===== config.mk =====
export PLATFORM = ihp-sg13g2
export DESIGN_NAME = pc_unit
export DESIGN_NICKNAME = d
export VERILOG_FILES = /design/src/rtl/pc_unit.sv
export SDC_FILE = /design/constraint.sdc
export NUM_CORES = 1
export LEC_CHECK = 0
export BUFFER_PORTS_ARGS = -buffer_cell sg13g2_buf_2
export CAP_MARGIN = 40
export CORE_ASPECT_RATIO = 0.7
export CORE_MARGIN = 20
export CORE_UTILIZATION = 55
export DETAILED_ROUTE_END_ITERATION = 8
export PLACE_DENSITY_LB_ADDON = 0.1
export RECOVER_POWER = 50
export SYNTH_ARGS = -nofsm -noshare
export SYNTH_HDL_FRONTEND = slang
export SYNTH_SLANG_ARGS = --single-unit

===== constraint.sdc =====
create_clock -name i_clk -period 5 [get_ports i_clk]
set_input_delay 1 -clock i_clk [delete_from_list [all_inputs] [get_ports i_clk]]
set_output_delay 1 -clock i_clk [all_outputs]
set_load 0.01 [all_outputs]

===== src/rtl/pc_unit.sv =====
// pc_unit: fetch-side PC stage (IF PC, IF/ID PC, next-PC select, branch statistics)
//   i_clk, i_reset          clock, synchronous active-high reset
//   i_stall                 freezes all state
//   i_br_d, i_cmp_y         conditional branch in D and its comparator result
//   i_imm16_d               branch offset field
//   i_j_d, i_index26_d      j/jal request and jump index
//   i_jr_d, i_rs_fwd_d      jr/jalr request and forwarded rs value
//   o_pc_f, o_pc_d, o_pc8_d fetch PC, D-stage PC, D-stage link address
//   o_valid_d, o_adel_f     D holds a real instruction, fetch address misaligned
//   o_br_cnt, o_br_taken_cnt retired / taken conditional branch counters
module pc_unit #(
    parameter logic [31:0] RESET_PC = 32'h0000_3000
) (
    input  logic        i_clk,
    input  logic        i_reset,
    input  logic        i_stall,
    input  logic        i_br_d,
    input  logic        i_cmp_y,
    input  logic [15:0] i_imm16_d,
    input  logic        i_j_d,
    input  logic [25:0] i_index26_d,
    input  logic        i_jr_d,
    input  logic [31:0] i_rs_fwd_d,
    output logic [31:0] o_pc_f,
    output logic [31:0] o_pc_d,
    output logic [31:0] o_pc8_d,
    output logic        o_valid_d,
    output logic        o_adel_f,
    output logic [31:0] o_br_cnt,
    output logic [31:0] o_br_taken_cnt
);
    logic [31:0] r_pc_f, r_pc_d, r_br_cnt, r_br_taken_cnt;
    logic        r_valid_d;
    logic        w_redirect;
    logic [31:0] w_br_target, w_next_pc;

    assign w_redirect  = r_valid_d & ~i_stall;
    assign w_br_target = r_pc_d + 32'd4 + {{14{i_imm16_d[15]}}, i_imm16_d, 2'b00};

    // if-chain so an unknown cmp_y falls through to the sequential path
    always_comb begin
        w_next_pc = r_pc_f + 32'd4;
        if (w_redirect & i_jr_d)
            w_next_pc = i_rs_fwd_d;
        else if (w_redirect & i_j_d)
            w_next_pc = {r_pc_f[31:28], i_index26_d, 2'b00};
        else if (w_redirect & i_br_d & i_cmp_y)
            w_next_pc = w_br_target;
    end

    always_ff @(posedge i_clk) begin
        if (i_reset) begin
            r_pc_f         <= RESET_PC;
            r_pc_d         <= '0;
            r_valid_d      <= 1'b0;
            r_br_cnt       <= '0;
            r_br_taken_cnt <= '0;
        end else if (!i_stall) begin
            r_pc_f    <= w_next_pc;
            r_pc_d    <= r_pc_f;
            r_valid_d <= 1'b1;
            if (r_valid_d & i_br_d) begin
                r_br_cnt <= r_br_cnt + 32'd1;
                if (i_cmp_y)
                    r_br_taken_cnt <= r_br_taken_cnt + 32'd1;
            end
        end
    end

    assign o_pc_f         = r_pc_f;
    assign o_pc_d         = r_pc_d;
    assign o_pc8_d        = r_pc_d + 32'd8;
    assign o_valid_d      = r_valid_d;
    assign o_adel_f       = |r_pc_f[1:0];
    assign o_br_cnt       = r_br_cnt;
    assign o_br_taken_cnt = r_br_taken_cnt;
endmodule

Word-level counts from Yosys, hierarchy flattened
Cells that the tools add are included.
{"block": "totals", "regBits": 129, "output_inout_bits": 162}
{"block": "classes", "bitwise_logic": 7, "n_eq_ne": 1, "addsub": 6, "n_reduce_logical": 4, "muxes": 3}
{"cell": "32-bit 2-to-1 mux", "count": 3}
{"cell": "32-bit by 1-bit adder with 32-bit output (second input constant)", "count": 2}
{"cell": "32-bit by 3-bit adder with 32-bit output (second input constant)", "count": 2}
{"cell": "32-bit adder", "count": 1}
{"cell": "32-bit by 4-bit adder with 32-bit output (second input constant)", "count": 1}
{"cell": "1-bit AND", "count": 6}
{"cell": "2-bit AND reduction", "count": 2}
{"cell": "3-bit AND reduction", "count": 1}
{"cell": "2-bit inequality test (second input constant)", "count": 1}
{"cell": "2-bit OR reduction", "count": 1}
{"cell": "1-bit inverter", "count": 1}

Longest topological paths before layout
Gate-level depths: netlist of the first run.
{"block": "logic_depth", "depth_word": 7, "ltp_mapped": 13, "ltp_nobuf": 10}

Worst setup path after synthesis of the first run
No wires, ideal clock.
{"block": "synth_path", "path_kind": "reg2out", "from": "register r_pc_d[5] (netlist: o_pc_d[5])", "to": "output port o_pc8_d[27]", "t_arrival_ns": 1.934, "t_required_ns": 4.000, "path_slack_ns": 2.066, "stages_incl_launch_ff": 14, "n_path_buf": 3, "cell_sequence": "dfrbpq_1 -> buf_4 -> and4_1 -> and3_1 -> buf_2 -> and4_1 -> nand3_1 -> nor2_1 -> and2_1 -> nand3_1 -> buf_4 -> nor3_2 -> nand4_1 -> xnor2_1"}
{"block": "synth_between", "elab_chain_len": 1}
{"item": "start, declared", "line_no": "32", "source": "logic [31:0] r_pc_f, r_pc_d, r_br_cnt, r_br_taken_cnt;"}
{"item": "start signal, assigned", "line_no": "60", "source": "r_pc_d <= r_pc_f;"}
{"item": "32-bit by 4-bit adder with 32-bit output", "line_no": "72", "source": "assign o_pc8_d = r_pc_d + 32'd8;"}
{"item": "end, declared", "line_no": "26", "source": "output logic [31:0] o_pc8_d,"}
Every way passes these cells.

Worst setup path after layout of the first run
{"block": "layout_path", "from": "register r_pc_d[6] (netlist: o_pc_d[6])", "to": "output port o_pc8_d[31]"}
Same word-level chain as after synthesis.

==> results.rst, run 1 <==
.. list-table::
   :header-rows: 1

   * - Metric
     - Value
   * - Max Cap Violations
     - 0
   * - HP Class
     - register to register
   * - Post-cts gate resize count
     - 0
   * - Number of flip-flops and latches in the synthesized netlist
     - approximately 130
   * - Hold bufs inserted after CTS
     - 0
   * - Number of nets at the end of the flow
     - roughly 1700
   * - Number of buffers added on ports
     - between 200 and 250
   * - Num tapcells
     - 0
   * - Diode count
     - 0
   * - Violated checks
     - fanout limit
   * - Routed length on Metal4
     - between 1000 and 1500 um
   * - Main combinational cell family by area after synthesis
     - simple AND/OR/NAND/NOR gates
   * - Element type at the critical path end
     - output pin
   * - Placeable core region
     - around 30000 um^2
   * - Initial cell density of the core
     - ~56%
   * - Multiplexer area fraction after synthesis
     - ~1.7%
   * - Most frequent cells after synthesis
     - 157 x sg13g2_nand2_1, 136 x sg13g2_nor2_1, 129 x sg13g2_dfrbpq_1
   * - Maximum number of pins on one net before global-route repair
     - 17
   * - Metal3 Wirelength
     - 18900 um
   * - Leading post-synthesis cells by cell area
     - sg13g2_dfrbpq_1 38%, sg13g2_xnor2_1 9.4%, sg13g2_nand2_1 6.8%, sg13g2_nor2_1 5.9%, sg13g2_a21oi_1 4.5%
   * - Part of the total power dissipated in the clock network
     - a little over two fifths
   * - # Post-CTS Setup Buffers
     - 0
   * - Synthesized-area fraction occupied by and/or/nand/nor cells
     - 26.9%
   * - Overflow left after global routing
     - 0
   * - Number of endpoints failing setup at the final stage
     - 0
   * - Full die area
     - 46400 um^2
   * - Max-fanout violation count
     - 1
   * - Metal2 WL
     - around 22000 um
   * - Global-route usage over all layers
     - 11.9%
   * - Count leader, synth
     - sg13g2_nand2_1
   * - Maximum frequency from static timing analysis
     - around 260 MHz
   * - Chain of cells forming the critical path
     - and4_1 > and3_1 > and4_1 > nand3_1 > nor2_1 > and2_1 > nand3_1 > nor3_2 > nand4_1 > xnor2_1 > buf_2
   * - Source-to-sink clock delay at the later pin of the worst-skew pair
     - between 300 and 400 ps
   * - Worst EP arrival
     - 2800 ps
   * - Number of antenna violations at the first check in global routing
     - 0
   * - CTS tree
     - built
   * - Final Slew Violations
     - 0
   * - Yosys warning count
     - 1
   * - Part of the power in combinational logic
     - 9.0%
   * - Worst Path Required
     - around 4000 ps
   * - Clock-pin slew of the registers on the worst-case setup and hold paths
     - ~30 ps
   * - Total Neg Setup Slack
     - 0 ps
   * - Routability Congestion
     - about 0.57
   * - Post-DRT Antenna Nets
     - 0
   * - Clock Sink Count
     - between 100 and 150
   * - Syn_area_per_cell
     - 14.0 um^2
   * - Cell leakage power
     - approximately 660 nW
   * - Power dissipated by switching net loads
     - roughly 0.0006 W
   * - Top-area cell type share of the netlist area
     - a little under two fifths
   * - Synthesized netlist cell count
     - about 1200
   * - CP Max Fanout
     - 8
   * - Clock Skews
     - a little under 8 ps
   * - Die X-Extent
     - roughly 250 um
   * - Depth of the CTS H-tree
     - 5
   * - Ratio of total power to cell area
     - 147 nW/um^2
   * - Share of synthesized area occupied by flip-flops and latches
     - between 30% and 40%
   * - Height of the chip
     - 186 um
   * - Share of total power consumed by net switching
     - roughly a fifth
   * - Post-DP HPWL
     - ~34000 um
   * - Number of search-and-repair iterations in the first detailed-routing pass
     - 5
   * - Cell type group with the largest total delay on the critical path
     - simple AND/OR/NAND/NOR gates
   * - Maximum VDD drop
     - between 0.002 and 0.003 V
   * - Post-route total power
     - between 0.003 and 0.004 W
   * - Period utilisation layout
     - 76.0%
   * - Worst Tran Pin Value
     - around 840 ps
   * - Internal power
     - 0.00249 W
   * - First-pass GRT wire length
     - ~64000 um
   * - Vias in the first global route
     - 9410
   * - Drt first-iter violations
     - between 500 and 600
   * - Worst setup path class
     - register to output pin
   * - Setup repair after global routing missed its margin
     - no
   * - Area growth syn-to-layout
     - 24.7%
   * - Compound-Gate Fraction of Synth Area
     - 13.5%
   * - Number of primary I/O pins
     - around 240
   * - Rel. slew slack
     - 66.4%
   * - Standard cell with the maximum stage delay on the critical path
     - sg13g2_nor3_2
   * - Cts bufs inserted
     - 49
   * - Distinct cell type count of the synthesized netlist
     - 33
   * - Average wire per cell in the routed design
     - approximately 26 um
   * - Min Clock Period, post-route
     - around 3800 ps
   * - Clk root buf
     - sg13g2_buf_8
   * - Number of buffer and inverter instances along the worst setup path
     - 1
   * - Slowest Stage Delay on Critical Path
     - slightly above 300 ps
   * - Most common flop cell mapped by yosys
     - sg13g2_dfrbpq_1
   * - Worst Setup Start Kind
     - register
   * - Hold violation total from the final report
     - 0
   * - Drt drc
     - 0
   * - Number of buffers on the longest clock path
     - 3
   * - Via-per-instance ratio
     - ~5.8
   * - Outcome
     - finished, violations left
   * - Final wirelength
     - ~42000 um
   * - Seq pwr share
     - between 40% and 50%
   * - Minimum hold slack
     - roughly 330 ps
   * - Synth Cell Area
     - roughly 17000 um^2
   * - Library cell with the largest summed area after synthesis
     - sg13g2_dfrbpq_1
   * - Fraction of layout instances using a drive strength above 1
     - a little under an eighth
   * - Standard-cell rows
     - 38
   * - Routed vias
     - 9296
   * - Xor-xnor portion of the synthesized cell area
     - 13.8%
area by class of cell:
| type | count | area, um^2 |
|---|---|---|
| Clock inverter | 1 | 5.44 |
| Sequential cell | 129 | 6320 |
| Multi-Input combinational cell | 921 | 9390 |
| Timing Repair Buffer | 325 | 2590 |
| Tie cell | 129 | 936 |
| Clock buffer | 49 | 1500 |
| Inverter | 45 | 245 |
| Fill cell | 1546 | 9000 |
cell families (layout without fill, tap and decap cells):
| family | after synthesis | count (layout) |
|---|---|---|
| simple gates | 528 | 528 |
| flops | 129 | 129 |
| mux | 16 | 16 |
| other cells | 1 | 129 |
| compound gates | 217 | 217 |
| buf+inv | 154 | 420 |
| xor+xnor | 160 | 160 |
layout by cell type, fill, tap and decap left out:
cell / count
sg13g2_nand4_1: 29
sg13g2_buf_2: 129
sg13g2_tiehi: 129
sg13g2_a21o_1: 21
sg13g2_nand2b_1: 8
sg13g2_xor2_1: 51
sg13g2_or4_1: 2
sg13g2_and2_1: 34
sg13g2_nor2_2: 2
sg13g2_o21ai_1: 61
sg13g2_nor3_1: 31
sg13g2_mux2_1: 16
sg13g2_dfrbpq_1: 129
sg13g2_a22oi_1: 13
sg13g2_nor4_1: 13
sg13g2_nand2_1: 157
sg13g2_xnor2_1: 109
sg13g2_and4_1: 12
sg13g2_buf_1: 196
sg13g2_nand3_1: 57
sg13g2_nor2_1: 136
sg13g2_nor3_2: 3
sg13g2_buf_16: 16
sg13g2_or3_1: 4
sg13g2_inv_1: 46
sg13g2_or2_1: 12
sg13g2_a21oi_1: 83
sg13g2_and3_1: 9
sg13g2_nor2b_1: 15
sg13g2_nand3b_1: 4
sg13g2_buf_8: 33
sg13g2_a221oi_1: 39
worst reg2reg max path: stages, from the launching register on:
cell and delay (ps):
sg13g2_dfrbpq_1 220, sg13g2_buf_1 180, sg13g2_and2_1 160, sg13g2_xor2_1 160
sg13g2_nand3_1 90, sg13g2_a221oi_1 410, sg13g2_a21oi_1 260, sg13g2_o21ai_1 300
sg13g2_o21ai_1 290, sg13g2_mux2_1 200, sg13g2_nand4_1 130, sg13g2_nand4_1 80
stage by stage:
stage,instances,utilization [%],area [um^2],setup slack (ps)
6_report,1599,70.0,21000,1200
5_1_grt,1599,70.0,21000,921
4_1_cts,1599,70.8,21200,1170
3_5_place_dp,1549,65.7,19700,1570
3_3_place_gp,1549,65.7,19700,1680
2_1_floorplan,1333,-,17800,2070
sequential cells by signal, summed over array words and instances (netlist names):
| signal | cells |
|---|---|
| o_br_cnt | 32 |
| o_valid_d | 1 |
| o_pc_f | 32 |
| o_br_taken_cnt | 32 |
| o_pc_d | 32 |
layer usage:
metal / share of wire [%] / vias to the layer above / GRT usage (%)
Metal1: - / 4843 / -
Metal2: 52 / 4197 / 29.4
Metal3: 45 / 252 / 19.2
Metal4: 3.2 / 4 / 0.194
Metal5: 0.064 / - / 0
final timing paths:
kind	start	to	slack [ps]	depth (start not counted)
hold / removal	o_br_cnt[27]	o_br_cnt[27]	330	2
setup reg to reg	o_pc_d[7]	o_pc_f[29]	2400	11
setup / recovery	o_pc_d[6]	o_pc8_d[31]	1200	11
hold reg to reg	o_br_cnt[27]	o_br_cnt[27]	330	2
power by group through the flow:
stage | clock network [W] | registers [W] | logic [W]
6_report | 0.00134 | 0.00146 | 0.000279
3_3_place_gp | 0 | 0.00147 | 0.000272
2_1_floorplan | 0 | 0.00146 | 0.000179
3_5_place_dp | 0 | 0.00147 | 0.000277
4_1_cts | 0.00134 | 0.00146 | 0.000279
5_1_grt | 0.00139 | 0.00147 | 0.000307
(Power assumes the default switching activity.)
==> inputs of run 2 (changes only) <==
CORE_UTILIZATION = 51   (was 55)
clock period = 3.1 ns   (was 5 ns; I/O delays follow)
==> results.rst, run 2 (synthesized netlist as in run 1, its figures left out) <==
.. list-table::
   :header-rows: 1

   * - Metric
     - Value
   * - Outcome
     - finished, violations left
   * - Violated checks
     - fanout limit
   * - Area growth syn-to-layout
     - 27.3%
   * - Leading cell type in the layout, fill and taps excluded
     - sg13g2_buf_2
   * - Maximum frequency from static timing analysis
     - approximately 340 MHz
   * - Post-DRT Antenna Nets
     - 0 (unchanged)
   * - Routability Congestion
     - 0.576 (+1.5%)
   * - Average wire per cell in the routed design
     - 26.6 um (+0.93%)
   * - Number of antenna violations at the first check in global routing
     - 0 (unchanged)
   * - Height of the chip
     - 192 um (+3.0%)
   * - Placeable core region
     - 32000 um^2 (+6.6%)
   * - Hold bufs inserted after CTS
     - 0 (unchanged)
   * - CP Max Fanout
     - 7 (-1)
   * - Clk root buf
     - sg13g2_buf_8
   * - Cts bufs inserted
     - 49 (unchanged)
   * - Sequential standard cell area
     - 6330 um^2 (+0.11%)
   * - Number of endpoints failing setup at the final stage
     - 0 (unchanged)
   * - Drt drc
     - 0 (unchanged)
   * - Standard-cell rows
     - 39 (+2.6%)
   * - Routed length on Metal4
     - 962 um (-28%)
   * - Global-route usage over all layers
     - 11.4% (-0.50 points)
   * - Worst setup path class
     - register to output pin
   * - Hold violation total from the final report
     - 0 (unchanged)
   * - Depth of the CTS H-tree
     - 5 (unchanged)
   * - Post-route total power
     - 0.00499 W (+62%)
   * - Worst Path Required
     - 2480 ps (-1520 ps)
   * - Max Cap Violations
     - 0 (unchanged)
   * - Worst Tran Pin Value
     - 486 ps (-358 ps)
   * - Post-DP HPWL
     - 34400 um (+0.86%)
   * - Final Slew Violations
     - 0 (unchanged)
   * - Diode count
     - 0 (unchanged)
   * - Final standard cell utilization of the core
     - 67.0% (-3.0 points)
   * - Period utilisation layout
     - between 90% and 100%
   * - Ratio of total power to cell area
     - 233 nW/um^2 (+59%)
   * - Area of combinational cells with multiple inputs
     - 9410 um^2 (+0.19%)
   * - Drt first-iter violations
     - 470 (-11%)
   * - Cell leakage power
     - 765 nW (+16%)
   * - Hold Path Stages
     - 2 (unchanged)
   * - Source-to-sink clock delay at the later pin of the worst-skew pair
     - 370 ps (about the same)
   * - Routed vias
     - 9280 (-0.17%)
   * - Number of nets at the end of the flow
     - 1709 (+1.7%)
   * - Rel. slew slack
     - 80.6% (+14 points)
   * - Final wirelength
     - 43200 um (+2.7%)
   * - Vias in the first global route
     - 9389 (-0.22%)
   * - HP Class
     - register to register
   * - Length in cells of the worst reg-to-reg path
     - 10 (-1)
   * - Worst EP arrival
     - 2330 ps (-470 ps)
   * - Metal3 Wirelength
     - 19900 um (+5.4%)
   * - Most frequent cells in the layout
     - 234 x sg13g2_buf_2, 157 x sg13g2_nand2_1, 135 x sg13g2_nor2_1
   * - Clock Sink Count
     - 129 (unchanged)
   * - Element type at the critical path end
     - output pin
   * - Metal2 WL
     - 22300 um (+2.3%)
   * - Min Clock Period, post-route
     - 2950 ps
   * - CTS tree
     - built
   * - Full die area
     - 49400 um^2 (+6.4%)
   * - Via-per-instance ratio
     - 5.70 (-1.9%)
   * - Number of search-and-repair iterations in the first detailed-routing pass
     - 5 (unchanged)
   * - Max-fanout violation count
     - 1 (unchanged)
   * - Worst Setup Start Kind
     - register
   * - Number of buffers added on ports
     - 242 (unchanged)
   * - Die X-Extent
     - 257 um (+3.2%)
   * - Total Neg Setup Slack
     - 0 ps (unchanged)
   * - Overflow left after global routing
     - 0 (unchanged)
   * - Initial cell density of the core
     - 52.6% (-3.5 points)
   * - Maximum VDD drop
     - 0.00247 V (-16%)
   * - Number of buffers on the longest clock path
     - 3 (unchanged)
   * - Number of primary I/O pins
     - 243 (unchanged)
   * - Num tapcells
     - 0 (unchanged)
   * - Clock-pin slew of the registers on the worst-case setup and hold paths
     - 30 ps (about the same)
   * - Layout fillers
     - 1716 (+11%)
   * - Fraction of layout instances using a drive strength above 1
     - 18.3% (+6.9 points)
   * - Clock Skews
     - 8.09 ps (+0.155 ps)
   * - First-pass GRT wire length
     - 65200 um (+1.4%)
   * - Maximum number of pins on one net before global-route repair
     - 17 (unchanged)
-- run 2: repair_timing --
item	4_1_cts	5_1_grt
endpoints found under the hold margin	0	0
gates cloned	0	0
setup buffers	3	19
pin swaps	2	5
endpoints found under the setup margin	10	13
gates resized for setup	2	6
-- run 2: cell type report --
cell class / instances / share of cell area (%)
Tie cell: 129 / 4.37
Timing Repair Buffer: 353 / 14.0
Sequential cell: 129 / 29.5
Inverter: 45 / 1.14
Clock buffer: 49 / 7.02
Multi-Input combinational cell: 921 / 43.9
Clock inverter: 1 / 0.0254
-- run 2: power by group --
part / total [W] / switching, W / internal, W
Combinational: 0.000455 / 0.000271 / 0.000184
Sequential: 0.00236 / 0.0000500 / 0.00231
Clock: 0.00217 / 0.000644 / 0.00153
Total: 0.00499 / 0.000965 / 0.00402
-- run 2: path summary, 6_finish.rpt --
| check | end | slack (ps) | startpoint |
|---|---|---|---|
| worst max-delay path | o_pc8_d[25] | 150 | o_pc_d[6] |
| worst max register to register | o_br_cnt[31] | 630 | o_br_cnt[0] |
| worst min-delay path | o_br_taken_cnt[31] | 320 | o_br_taken_cnt[31] |
| worst min register to register | o_br_taken_cnt[31] | 320 | o_br_taken_cnt[31] |
-- run 2: per-stage QoR --
stage,hold WS (ps),area (um^2),instances,setup WS (ps)
2_1_floorplan,320,17800,1333,546
6_report,322,21400,1627,147
5_1_grt,340,21400,1627,-31.2
4_1_cts,327,21300,1608,5.56
3_5_place_dp,318,19800,1555,96.8
3_3_place_gp,310,19800,1555,151
-- run 2: worst max-delay path, stage by stage, from the launching register on --
cell and delay, ps:
sg13g2_dfrbpq_2 200, sg13g2_and4_1 180, sg13g2_and3_2 180, sg13g2_and4_2 230
sg13g2_nand3_1 160, sg13g2_nor2_2 110, sg13g2_and2_2 130, sg13g2_nand3_1 160
sg13g2_nor3_2 150, sg13g2_buf_8 120, sg13g2_buf_1 80, sg13g2_nand2_1 70
sg13g2_xnor2_1 100, sg13g2_buf_2 90
-- run 2: per-layer routing --
| metal | part of all wire, % | up-vias | GRT usage (%) |
|---|---|---|---|
| Metal1 | - | 4875 | - |
| Metal5 | 0.032 | - | 0 |
| Metal2 | 52 | 4215 | 27.5 |
| Metal3 | 46 | 188 | 19.0 |
| Metal4 | 2.2 | 2 | 0.0357 |
